## config.mk

```make
export PLATFORM = ihp-sg13g2
export DESIGN_NAME = control_fsm
export DESIGN_NICKNAME = d
export VERILOG_FILES = /design/src/rtl/control_fsm.sv
export SDC_FILE = /design/constraint.sdc
export NUM_CORES = 1
export LEC_CHECK = 0
export ABC_CLOCK_PERIOD_IN_PS = 1100
export BUFFER_PORTS_ARGS = -buffer_cell sg13g2_buf_2
export CAP_MARGIN = 20
export CORE_MARGIN = 20
export CORE_UTILIZATION = 42
export CTS_CLUSTER_DIAMETER = 120
export CTS_CLUSTER_SIZE = 7
export DETAILED_ROUTE_END_ITERATION = 8
export PLACE_DENSITY = 0.78
export SETUP_SLACK_MARGIN = 0.4
export SLEW_MARGIN = 20
export SYNTH_ARGS = -nofsm -noshare
export SYNTH_HDL_FRONTEND = slang
export SYNTH_SLANG_ARGS = --single-unit
export TNS_END_PERCENT = 20
```

## constraint.sdc

```tcl
create_clock -name clk -period 1.1 [get_ports clk]
set_input_delay 0.33 -clock clk [delete_from_list [all_inputs] [get_ports clk]]
set_output_delay 0.33 -clock clk [all_outputs]
set_load 0.01 [all_outputs]
```

## src/rtl/control_fsm.sv

```systemverilog
// Multi-cycle instruction sequencer: fetch, single-cycle execute, and a memory phase
// that waits on mem_ack. It drives the regfile, ALU, LUT and memory ports.
module control_fsm #(
    parameter int DW  = 8,
    parameter int RIW = 4,
    parameter int CW  = 16
) (
    input  logic           clk,
    input  logic           reset,
    input  logic [8:0]     instruction,
    input  logic           inst_valid,
    output logic           inst_ready,
    output logic           mem_req,
    output logic           mem_we,
    output logic [DW-1:0]  mem_addr,
    output logic [DW-1:0]  mem_wdata,
    input  logic           mem_ack,
    input  logic [DW-1:0]  mem_rdata,
    output logic           reg_we,
    output logic [RIW-1:0] reg_i_a,
    output logic [RIW-1:0] reg_i_b,
    output logic [RIW-1:0] reg_i_write,
    output logic [DW-1:0]  reg_write_in,
    input  logic [DW-1:0]  reg_a,
    input  logic [DW-1:0]  reg_b,
    output logic [3:0]     alu_op,
    input  logic           alu_zero,
    input  logic [DW-1:0]  alu_out,
    output logic [2:0]     lut_type,
    input  logic [DW-1:0]  lut_out,
    output logic [4:0]     immediate,
    output logic           pc_advance,
    output logic           take_branch,
    output logic           halted,
    input  logic           resume,
    output logic [CW-1:0]  retired
);

    typedef enum logic [1:0] {FETCH, EXEC, MEM, HALT} state_t;

    localparam logic [2:0] OP_LW  = 3'b000;
    localparam logic [2:0] OP_SW  = 3'b001;
    localparam logic [2:0] OP_SET = 3'b010;
    localparam logic [2:0] OP_ADD = 3'b011;
    localparam logic [2:0] OP_SLL = 3'b100;
    localparam logic [2:0] OP_NEG = 3'b101;
    localparam logic [2:0] OP_B   = 3'b110;
    localparam logic [2:0] OP_MOV = 3'b111;

    localparam logic [3:0] ALU_ADD = 4'd0;
    localparam logic [3:0] ALU_SUB = 4'd2;
    localparam logic [3:0] ALU_SLL = 4'd3;
    localparam logic [3:0] ALU_NEG = 4'd6;
    localparam logic [3:0] ALU_LTS = 4'd9;
    localparam logic [3:0] ALU_LT  = 4'd10;

    localparam logic [2:0] LUT_LW  = 3'd0;
    localparam logic [2:0] LUT_SW  = 3'd1;
    localparam logic [2:0] LUT_BEQ = 3'd2;

    state_t     state, state_nxt;
    logic [8:0] ir;
    logic [2:0] opcode;
    logic [1:0] funct;
    logic       r_op;

    assign opcode = ir[8:6];
    assign funct  = ir[1:0];

    always_ff @(posedge clk or posedge reset) begin
        if (reset) begin
            state   <= FETCH;
            ir      <= '0;
            retired <= '0;
        end else begin
            state <= state_nxt;
            if (state == FETCH && inst_valid)
                ir <= instruction;
            if (pc_advance)
                retired <= retired + CW'(1);
        end
    end

    always_comb begin
        state_nxt    = state;
        r_op         = 1'b0;
        inst_ready   = 1'b0;
        mem_req      = 1'b0;
        mem_we       = 1'b0;
        mem_addr     = '0;
        mem_wdata    = '0;
        reg_we       = 1'b0;
        reg_i_a      = '0;
        reg_i_b      = '0;
        reg_i_write  = '0;
        reg_write_in = '0;
        alu_op       = '0;
        lut_type     = '0;
        immediate    = '0;
        pc_advance   = 1'b0;
        take_branch  = 1'b0;
        halted       = 1'b0;

        case (state)
            FETCH: begin
                inst_ready = 1'b1;
                if (inst_valid)
                    state_nxt = EXEC;
            end
            EXEC: begin
                state_nxt = FETCH;
                case (opcode)
                    OP_LW, OP_SW: begin
                        immediate = ir[4:0];
                        lut_type  = (opcode == OP_SW) ? LUT_SW : LUT_LW;
                        state_nxt = MEM;
                    end
                    OP_SET: begin
                        immediate    = ir[4:0];
                        reg_we       = 1'b1;
                        reg_i_write  = RIW'(ir[5]);
                        reg_write_in = DW'(ir[4:0]);
                        pc_advance   = 1'b1;
                    end
                    OP_ADD: begin
                        if (funct == 2'b11) state_nxt = MEM;
                        else begin
                            r_op   = 1'b1;
                            alu_op = ALU_ADD + 4'(funct);
                        end
                    end
                    OP_SLL: begin
                        if (funct == 2'b11) pc_advance = 1'b1;
                        else begin
                            r_op   = 1'b1;
                            alu_op = ALU_SLL + 4'(funct);
                        end
                    end
                    OP_NEG: begin
                        if (funct == 2'b11) begin
                            pc_advance = 1'b1;
                            state_nxt  = HALT;
                        end else begin
                            r_op   = 1'b1;
                            alu_op = ALU_NEG + 4'(funct);
                        end
                    end
                    OP_B: begin
                        reg_i_a    = '0;
                        reg_i_b    = RIW'(1);
                        immediate  = {1'b0, ir[5:2]};
                        lut_type   = LUT_BEQ + 3'(funct);
                        pc_advance = 1'b1;
                        case (funct)
                            2'b00: begin alu_op = ALU_SUB; take_branch = alu_zero;   end
                            2'b01: begin alu_op = ALU_SUB; take_branch = ~alu_zero;  end
                            2'b10: begin alu_op = ALU_LTS; take_branch = alu_out[0]; end
                            default: begin alu_op = ALU_LT; take_branch = alu_out[0]; end
                        endcase
                    end
                    default: begin // MOV
                        reg_we       = 1'b1;
                        reg_i_a      = RIW'(ir[5:2]);
                        reg_i_write  = RIW'(ir[1]);
                        reg_write_in = reg_a;
                        pc_advance   = 1'b1;
                    end
                endcase
                // Register-register ALU ops share operand routing and writeback.
                if (r_op) begin
                    reg_we       = 1'b1;
                    reg_i_a      = '0;
                    reg_i_b      = RIW'(1);
                    reg_i_write  = RIW'(ir[5:2]);
                    reg_write_in = alu_out;
                    pc_advance   = 1'b1;
                end
            end
            MEM: begin
                mem_req = 1'b1;
                case (opcode)
                    OP_LW: begin
                        immediate = ir[4:0];
                        lut_type  = LUT_LW;
                        mem_addr  = lut_out;
                    end
                    OP_SW: begin
                        immediate = ir[4:0];
                        lut_type  = LUT_SW;
                        mem_addr  = lut_out;
                        mem_we    = 1'b1;
                        reg_i_a   = RIW'(ir[5]);
                        mem_wdata = reg_a;
                    end
                    default: begin // LWR
                        reg_i_a  = '0;
                        mem_addr = reg_a;
                    end
                endcase
                if (mem_ack) begin
                    pc_advance = 1'b1;
                    state_nxt  = FETCH;
                    if (opcode != OP_SW) begin
                        reg_we       = 1'b1;
                        reg_write_in = mem_rdata;
                        reg_i_write  = (opcode == OP_LW) ? RIW'(ir[5]) : RIW'(ir[5:2]);
                    end
                end
            end
            default: begin // HALT
                halted = 1'b1;
                if (resume)
                    state_nxt = FETCH;
            end
        endcase
    end

endmodule
```

==> results of run 1 <==
==> power groups by stage <==
stage | Clock [W] | Combinational, W | Sequential, W
2_1_floorplan | 0 | 0.00157 | 0.00196
4_1_cts | 0.000415 | 0.00321 | 0.00194
6_report | 0.000398 | 0.00337 | 0.00195
5_1_grt | 0.000450 | 0.00365 | 0.00197
3_3_place_gp | 0 | 0.00290 | 0.00192
3_5_place_dp | 0 | 0.00298 | 0.00193
==> worst max path at each step <==
| stage | endpoint | slack (ns) | depth (start not counted) |
|---|---|---|---|
| 6_report | immediate[2] | -0.37 | 7 |
| 5_1_grt | immediate[2] | -0.46 | 7 |
| 4_1_cts | reg_i_write[0] | -0.36 | 7 |
| 3_5_place_dp | retired[15] | -0.14 | 7 |
| 3_3_place_gp | reg_write_in[2] | -0.11 | 7 |
| 2_1_floorplan | retired[12] | -0.03 | 7 |
==> state kept, by name (all words and copies together) (netlist names) <==
| signal | count |
|---|---|
| state | 2 |
| ir | 9 |
| retired | 16 |
==> cells in the mapped netlist (3+ instances only) <==
cell type,n
sg13g2_inv_1,21
sg13g2_xnor2_1,13
sg13g2_a221oi_1,5
sg13g2_nand2b_1,6
sg13g2_buf_1,10
sg13g2_a21oi_1,16
sg13g2_xor2_1,6
sg13g2_nand3_1,3
sg13g2_a22oi_1,13
sg13g2_nor2_1,22
sg13g2_mux2_1,6
sg13g2_a21o_1,3
sg13g2_and2_1,24
sg13g2_nand4_1,4
sg13g2_nor3_1,8
sg13g2_nor2b_1,4
sg13g2_o21ai_1,14
sg13g2_dfrbpq_1,27
sg13g2_nand2_1,44
==> cell families after synthesis <==
family                 Yosys count  synth area share
AND/OR/NAND/NOR                127             0.301
AO/OA/AOI/OAI                   51             0.145
buffers and inverters           36            0.0794
flip-flops                      27             0.366
XOR/XNOR                        19            0.0764
multiplexers                     6            0.0302
other                            1           0.00201
==> critical path: cells and delay by family, from the launching register on <==
kind                   cells  cell delay (ns)
buffers and inverters      3             0.27
and+or+nand+nor            2             0.26
AOI/OAI and AO/OA          2             0.21
DFF                        1             0.20
==> stage by stage <==
stage	power, W	cells	setup slack [ns]	hold slack (ns)
4_1_cts	0.00557	459	-0.355	0.284
3_3_place_gp	0.00481	449	-0.115	0.266
6_report	0.00572	462	-0.365	0.286
2_1_floorplan	0.00353	269	-0.0276	0.281
3_5_place_dp	0.00490	449	-0.144	0.284
5_1_grt	0.00607	462	-0.456	0.280
==> area by class of cell <==
class                   count  share of cell area
tie cells                   3             0.00378
clock buffers               7              0.0151
repair buffers            199               0.339
flip-flops and latches     27               0.235
inverters                  22              0.0217
multi-input cells         203               0.384
clock inverters             1            0.000945
==> per-layer routing <==
layer   vias up  global-route usage
Metal2     1145               0.236
Metal1     1296                   -
Metal4        0                   0
Metal3       76               0.121
Metal5        -                   0
==> repair_timing <==
item	4_1_cts	5_1_grt
setup buffers	2	3
resized for setup	55	26
pin swaps	38	26
endpoints found under the setup margin	95	95
==> results.json, run 1 <==
{
  "result_of_the_run": "complete, but fails checks",
  "violated_checks": "setup timing",
  "syn-instance-count": 267,
  "filler_cell_count_in_the_final_layout": 376,
  "first_pass_grt_wire_length_mm": 16.9,
  "drt-metal2-wl_mm": 6.60,
  "multiInputGateArea_sq_um": 2210,
  "clock.fmax_mhz": 682,
  "timing.max_cap.violations": 0,
  "synth.top_cells.by_area": "sg13g2_dfrbpq_1 (37%), sg13g2_nand2_1 (8.8%), sg13g2_and2_1 (6.0%)",
  "r2r_slack_ns": -0.10,
  "postPlaceCellArea_sq_um": 5270,
  "vias": 2517,
  "h-tree-depth": 2,
  "overflow": 0,
  "p_sw_w": 0.00211,
  "tapcell.inserted": 0,
  "min-delay-path-class": "flip-flop to flip-flop",
  "setup.worst_path.start": "state[0]",
  "static-leakage-power_nw": 191,
  "die_area_sq_um": 17600,
  "worst_r2r_endpoint": "retired[12]",
  "via_count_of_the_first_global_routing_pass": 2533,
  "worst_ir_drop_on_vdd_mv": 37.4,
  "die_height_um": 133,
  "aggregate_negative_setup_slack_ns": -15.16,
  "row_count": 23,
  "cts_num_sinks": 27,
  "rr_worst_depth": 8,
  "design.core.area_sq_um": 8010,
  "crit_chain": "nor2b_2 > buf_2 > nand2b_1 > a21oi_2 > a22oi_1 > inv_1 > buf_2",
  "clock_power_share": 0.070,
  "timing.final.setup_violations": 58,
  "hold_viol": 0,
  "worst_path_largest_cell_delay_ns": 0.20,
  "layout_setup_ws_ns": -0.365,
  "worst_path_max_delay_cell": "sg13g2_dfrbpq_2",
  "critical_path_peak_fanout": 5,
  "swShare": 0.369,
  "rsz0062_at_grt": "yes",
  "synth_seq_cells": 27,
  "drcViolationCount": 0,
  "most_repeated_library_cell_on_the_critical_path": "sg13g2_buf_2",
  "finalCritPeriodShare": 1.33,
  "number_of_max_fanout_violations_in_the_final_report": 0,
  "clock_tree.root_cell": "sg13g2_buf_4",
  "regArea_sq_um": 1360,
  "finalClockSkew_ns": 0.00337,
  "yosysSeqAreaShare": 0.366,
  "area.growth.synth_to_final_pct": 59.5,
  "place_congestion": 0.546,
  "track_usage": 0.0855,
  "number_of_vias_per_cell_after_detailed_routing": 5.45,
  "cts_tree": "done",
  "critical_path_type": "flip-flop to output pin",
  "internal_power_w": 0.00361,
  "layout_min_cycle_time_ns": 1.47,
  "drive_above_1_share": 0.489,
  "worstPathArrival_ns": 1.14,
  "final_util": 0.719,
  "p_seq_frac": 0.341,
  "clockBufferDepth": 2,
  "powerDensity_nw_per_um2": 993,
  "critical_path_required_ns": 0.77,
  "holdCritStartpoint": "retired[7]",
  "most_frequent_standard_cell_in_the_layout_excluding_fill_and_tap_cells": "sg13g2_buf_2",
  "max_slew.worst_pin.slew_ns": 0.230,
  "numCtsBuffers": 5,
  "clock_insertion_delay_at_the_later_pin_of_the_skew_report_ns": 0.20,
  "post-route-cell-area_sq_um": 5760,
  "die-width_um": 133,
  "synth_flop_type": "sg13g2_dfrbpq_1",
  "post-synth-top-area-fraction": 0.366,
  "holdBufCountCts": 0,
  "port_buffers": 114,
  "critical_path.reg2reg.startpoint": "state[1]",
  "max_slew_margin": 0.908,
  "maxUsedRoutingLayer": "Metal4",
  "post_synth.cell_area_avg_sq_um": 13.5,
  "final_cell_mix": "sg13g2_buf_2 (132), sg13g2_buf_1 (52), sg13g2_nand2_1 (31), sg13g2_and2_1 (22), sg13g2_inv_1 (20)",
  "synth_largest_area_cell": "sg13g2_dfrbpq_1",
  "first_pass_iteration_count_of_the_detailed_router": 4,
  "antennaDiodeCount": 0,
  "drt_total_wl_mm": 11.4,
  "netlist-cell-type-count": 34,
  "number_of_top_level_pins": 126,
  "power.share.combinational": 0.589,
  "detail-route-antenna-nets": 0,
  "hold_path_depth": 1,
  "clk_pin_slew_ns": 0.05,
  "post_drt_wl_per_cell_um": 24.8,
  "netlist_area_sq_um": 3610,
  "dp_wirelength_mm": 9.51,
  "critPathLaunchType": "flip-flop",
  "antenna_found_initial": 0,
  "pin_count_of_the_biggest_net_entering_global_routing": 9,
  "start_util": 0.451,
  "metal4WireLength_um": 360,
  "wl_metal3_mm": 4.49,
  "synth_warnings": 1,
  "design.final.nets": 516,
  "first_iter_violations": 146,
  "drv_slew": 0,
  "timing.hold.worst_endpoint": "retired[7]",
  "endpoint_kind": "output pin"
}
No activity file was read; power rests on OpenSTA's default activity.
==> run 2: changes to the inputs <==
ABC_CLOCK_PERIOD_IN_PS = 1400   (was 1100)
CORE_UTILIZATION = 35   (was 42)
PLACE_DENSITY = default   (was 0.78)
clock period = 1.4 ns   (was 1.1 ns; I/O delays follow)
==> results.json, run 2 (same netlist as run 1, synthesis figures left out) <==
{
  "first_pass_iteration_count_of_the_detailed_router": 4,
  "area.growth.synth_to_final_pct": 44.1,
  "endpoint_kind": "output pin",
  "clk_pin_slew_ns": 0.05,
  "largest_register_ff_count": 16,
  "rsz0062_at_grt": "yes",
  "pin_count_of_the_biggest_net_entering_global_routing": 9,
  "row_count": 26,
  "max_flop_register": "retired",
  "finalCritPeriodShare": 1.12,
  "worstPathArrival_ns": 1.15,
  "antennaDiodeCount": 0,
  "die_height_um": 142,
  "design.core.area_sq_um": 9950,
  "postPlaceCellArea_sq_um": 4890,
  "post_drt_wl_per_cell_um": 25.0,
  "via_count_of_the_first_global_routing_pass": 2333,
  "reg_top3": "retired (16), ir (9), state (2)",
  "critical_path_peak_fanout": 7,
  "drt_total_wl_mm": 10.8,
  "critical_path_type": "flip-flop to output pin",
  "layout.cells.non_filler": 430,
  "powerDensity_nw_per_um2": 782,
  "hold_viol": 0,
  "detail-route-antenna-nets": 0,
  "preCtsSetupSlack_ns": 0.00138,
  "numCtsBuffers": 5,
  "port_buffers": 114,
  "post-route-cell-area_sq_um": 5200,
  "start_util": 0.363,
  "cts_num_sinks": 27,
  "number_of_vias_per_cell_after_detailed_routing": 5.35,
  "vias": 2299,
  "tapcell.inserted": 0,
  "number_of_top_level_pins": 126,
  "dpl_cells": 408,
  "layout_setup_ws_ns": -0.174,
  "critical_path_required_ns": 0.98,
  "timing.final.setup_violations": 49,
  "min-delay-path-class": "flip-flop to flip-flop",
  "violated_checks": "setup timing",
  "layout_min_cycle_time_ns": 1.57,
  "clockBufferDepth": 2,
  "drcViolationCount": 0,
  "drive_above_1_share": 0.388,
  "die-width_um": 142,
  "h-tree-depth": 2,
  "first_pass_grt_wire_length_mm": 15.6,
  "worst_ir_drop_on_vdd_mv": 9.06,
  "aggregate_negative_setup_slack_ns": -4.34,
  "max_slew_margin": 0.897,
  "timing.max_cap.violations": 0,
  "place_congestion": 0.515,
  "most_frequent_standard_cell_in_the_layout_excluding_fill_and_tap_cells": "sg13g2_buf_2",
  "result_of_the_run": "complete, but fails checks",
  "critPathLaunchType": "flip-flop",
  "antenna_found_initial": 0,
  "die_area_sq_um": 20000,
  "hold_ws_ns": 0.292,
  "cts_tree": "done",
  "finalClockSkew_ns": 0.00300,
  "first_iter_violations": 88,
  "static-leakage-power_nw": 319,
  "design.final.nets": 484,
  "drv_slew": 0,
  "clock_tree.root_cell": "sg13g2_buf_4",
  "holdBufCountCts": 0,
  "number_of_max_fanout_violations_in_the_final_report": 0,
  "track_usage": 0.0706,
  "dp_wirelength_mm": 8.92,
  "overflow": 0,
  "max_slew.worst_pin.slew_ns": 0.258,
  "clock_insertion_delay_at_the_later_pin_of_the_skew_report_ns": 0.20,
  "clock.fmax_mhz": 635,
  "final_cell_mix": "sg13g2_buf_2 (122), sg13g2_nand2_1 (37), sg13g2_buf_1 (37), sg13g2_and2_1 (24)"
}
run 2: changes by cell type in the layout (fill, tap and decap cells not counted), moves of 8 or more:
cell	change
sg13g2_nor2_1	+8
sg13g2_nor2_2	-8
sg13g2_buf_8	-10
sg13g2_dfrbpq_2	-12
sg13g2_buf_1	-15
sg13g2_dfrbpq_1	+12
sg13g2_buf_2	-10
run 2: through the flow:
step | total power, W | util
floorplan | 0.00277 | -
global placement | 0.00354 | 0.492
detailed placement | 0.00358 | 0.492
CTS | 0.00405 | 0.518
global route | 0.00431 | 0.523
finish | 0.00407 | 0.523
run 2: worst max-delay path, stage by stage, from the launching register on:
cell	delay [ns]
sg13g2_dfrbpq_2	0.20
sg13g2_nor2b_2	0.16
sg13g2_buf_1	0.11
sg13g2_nand2_2	0.07
sg13g2_nor2_2	0.17
sg13g2_a22oi_1	0.11
sg13g2_inv_1	0.05
sg13g2_buf_2	0.09
run 2: report_power, final:
part           internal (W)  switching [W]  total [W]
Combinational       0.00104        0.00114    0.00218
Sequential          0.00138       0.000203    0.00158
Clock              0.000150       0.000161   0.000311
run 2: final timing paths:
| kind | start | end | slack, ns | depth (start not counted) |
|---|---|---|---|---|
| worst max-delay path | state[0] | reg_i_a[0] | -0.17 | 7 |
| worst min-delay path | retired[12] | retired[12] | 0.29 | 1 |
| worst max register to register | ir[6] | retired[15] | 0.01 | 7 |
| worst min register to register | retired[12] | retired[12] | 0.29 | 1 |
| max in group asynchronous | reset | state[1] | 0.61 | 3 |
| min in group asynchronous | reset | retired[7] | 0.51 | 2 |
run 2: area by class of cell:
cell class,instances,area [sq um]
Fill cell,631,4750
Multi-Input combinational cell,203,2070
Timing Repair Buffer,167,1560
Sequential cell,27,1330
Inverter,22,123
Clock buffer,7,87.1
Tie cell,3,21.8
Clock inverter,1,5.44
run 2: what timing repair did:
action                                 4_1_cts  5_1_grt
setup endpoints to repair                   72       78
endpoints found under the hold margin        0        0
pin swaps                                   24       10
setup buffers                               12        2
resized for setup                           19        7
run 2: layer usage:
layer	routed length, um	up-vias	track usage
Metal1	-	1232	-
Metal2	6290	1042	0.185
Metal3	4380	25	0.107
Metal4	84	0	0
Metal5	0	-	0
==> run 3: changes to the inputs <==
--- a/constraint.sdc
+++ b/constraint.sdc
@@ -3,2 +3,2 @@
 set_output_delay 0.42 -clock clk [all_outputs]
-set_load 0.01 [all_outputs]
+set_load 0.005 [all_outputs]
==> results.json, run 3 (same netlist as run 1, synthesis figures left out) <==
{
  "result_of_the_run": "complete, but fails checks",
  "violated_checks": "setup timing",
  "worst_path_largest_cell_delay_ns": 0.20,
  "detail-route-antenna-nets": 0,
  "finalClockSkew_ns": 0.00341,
  "number_of_vias_per_cell_after_detailed_routing": 5.33,
  "area.growth.synth_to_final_pct": 45.7,
  "cts_num_sinks": 27,
  "multiInputGateArea_sq_um": 2090,
  "port_buffers": 114,
  "internal_power_w": 0.00261,
  "final_cell_mix": "sg13g2_buf_2 (125), sg13g2_nand2_1 (40), sg13g2_buf_1 (34), sg13g2_and2_1 (22)",
  "max_slew.worst_pin.slew_ns": 0.279,
  "h-tree-depth": 2,
  "preCtsSetupSlack_ns": 0.00176,
  "post-route-cell-area_sq_um": 5260,
  "postPlaceCellArea_sq_um": 4860,
  "clockBufferDepth": 2,
  "design.final.nets": 485,
  "layout_setup_ws_ns": -0.139,
  "die_height_um": 142,
  "start_util": 0.363,
  "number_of_top_level_pins": 126,
  "final_util": 0.529,
  "critical_path_type": "flip-flop to output pin",
  "crit_chain": "nor2b_2 > nand2_2 > buf_1 > nor3_1 > a21o_1 > a21o_1 > buf_2",
  "layout.cells.non_filler": 431,
  "antenna_found_initial": 0,
  "critical_path_buf_inv_count": 2,
  "filler_cell_count_in_the_final_layout": 630,
  "power.share.combinational": 0.532,
  "rsz0062_at_grt": "yes",
  "critical-path-top-delay-family": "simple AND/OR/NAND/NOR gates",
  "p_sw_w": 0.00143,
  "worstPathArrival_ns": 1.12,
  "first_pass_iteration_count_of_the_detailed_router": 4,
  "hold_viol": 0,
  "clock.fmax_mhz": 650,
  "clk_pin_slew_ns": 0.05,
  "static-leakage-power_nw": 317,
  "drt_total_wl_mm": 10.9,
  "post_drt_wl_per_cell_um": 25.2,
  "numCtsBuffers": 5,
  "worst_path_max_delay_cell": "sg13g2_dfrbpq_2",
  "first_pass_grt_wire_length_mm": 15.7,
  "layout_min_cycle_time_ns": 1.54,
  "max_flop_register": "retired",
  "reg_top3": "retired (16), ir (9), state (2)",
  "most_frequent_standard_cell_in_the_layout_excluding_fill_and_tap_cells": "sg13g2_buf_2",
  "vias": 2299,
  "tapcell.inserted": 0,
  "via_count_of_the_first_global_routing_pass": 2374,
  "dpl_cells": 405,
  "overflow": 0,
  "most_repeated_library_cell_on_the_critical_path": "sg13g2_a21o_1",
  "drv_slew": 0,
  "critPathLaunchType": "flip-flop",
  "drcViolationCount": 0,
  "clock_insertion_delay_at_the_later_pin_of_the_skew_report_ns": 0.19,
  "die-width_um": 142,
  "cts_tree": "done",
  "timing.final.setup_violations": 41,
  "min-delay-path-class": "flip-flop to flip-flop",
  "pin_count_of_the_biggest_net_entering_global_routing": 9,
  "p_seq_frac": 0.392,
  "place_congestion": 0.509,
  "critical_path_required_ns": 0.98,
  "first_iter_violations": 117,
  "design.core.area_sq_um": 9950,
  "endpoint_kind": "output pin",
  "aggregate_negative_setup_slack_ns": -2.53,
  "die_area_sq_um": 20000,
  "powerDensity_nw_per_um2": 769,
  "clock_tree.root_cell": "sg13g2_buf_4",
  "finalCritPeriodShare": 1.10,
  "drive_above_1_share": 0.406,
  "dp_wirelength_mm": 8.98,
  "clock_power_share": 0.077,
  "number_of_max_fanout_violations_in_the_final_report": 0,
  "regArea_sq_um": 1330,
  "track_usage": 0.0707,
  "largest_register_ff_count": 16,
  "swShare": 0.354,
  "antennaDiodeCount": 0,
  "row_count": 26,
  "max_slew_margin": 0.889,
  "critical_path_peak_fanout": 6,
  "worst_ir_drop_on_vdd_mv": 5.85,
  "timing.max_cap.violations": 0
}
## run 3: path summary, 6_finish.rpt
path	from	end	slack, ns	depth (start not counted)
worst min register to register	retired[15]	retired[15]	0.28	1
worst max-delay path	state[0]	reg_i_write[0]	-0.14	7
worst min-delay path	retired[15]	retired[15]	0.28	1
max in group asynchronous	reset	ir[4]	0.59	3
worst max register to register	state[1]	retired[12]	0.02	8
min in group asynchronous	reset	retired[4]	0.51	2
## run 3: power by group through the flow
stage	clock network, W	logic, W	registers [W]
global placement	0	0.00184	0.00157
detailed placement	0	0.00187	0.00158
CTS	0.000319	0.00199	0.00158
finish	0.000310	0.00215	0.00159
global route	0.000345	0.00235	0.00161
floorplan	0	0.00115	0.00152
## run 3: metrics by stage
step | total power, W | hold WS [ns]
after floorplan | 0.00267 | 0.264
after global placement | 0.00341 | 0.268
after detailed placement | 0.00345 | 0.271
after CTS | 0.00389 | 0.284
after global routing | 0.00430 | 0.289
final | 0.00405 | 0.281
## run 3: layout make-up
type                    count  share of cell area
clock buffers               7              0.0166
multi-input cells         203               0.398
inverters                  22              0.0234
tie cells                   3             0.00414
clock inverters             1             0.00103
flip-flops and latches     27               0.253
repair buffers            168               0.304
## run 3: worst register-to-register path: stages, from the launching register on
cell and delay (ns):
sg13g2_dfrbpq_2 0.20, sg13g2_buf_2 0.10, sg13g2_nand2b_1 0.12, sg13g2_a221oi_1 0.21, sg13g2_buf_1 0.13, sg13g2_o21ai_1 0.09, sg13g2_buf_8 0.10, sg13g2_nor4_2 0.16
sg13g2_xor2_1 0.14
## run 3: metal layers
| layer | wire length, um | part of all wire | vias to the layer above | global-route usage |
|---|---|---|---|---|
| Metal1 | - | - | 1231 | - |
| Metal2 | 6160 | 0.57 | 1036 | 0.183 |
| Metal3 | 4540 | 0.42 | 32 | 0.109 |
| Metal4 | 147 | 0.014 | 0 | 0 |
| Metal5 | 0 | 0 | - | 0 |
## run 3: repair_timing
item                       4_1_cts  5_1_grt
resized for setup               22       16
setup endpoints to repair       75       75
setup buffers                    9        9
hold buffers                     0        0
pin swaps                       17       20
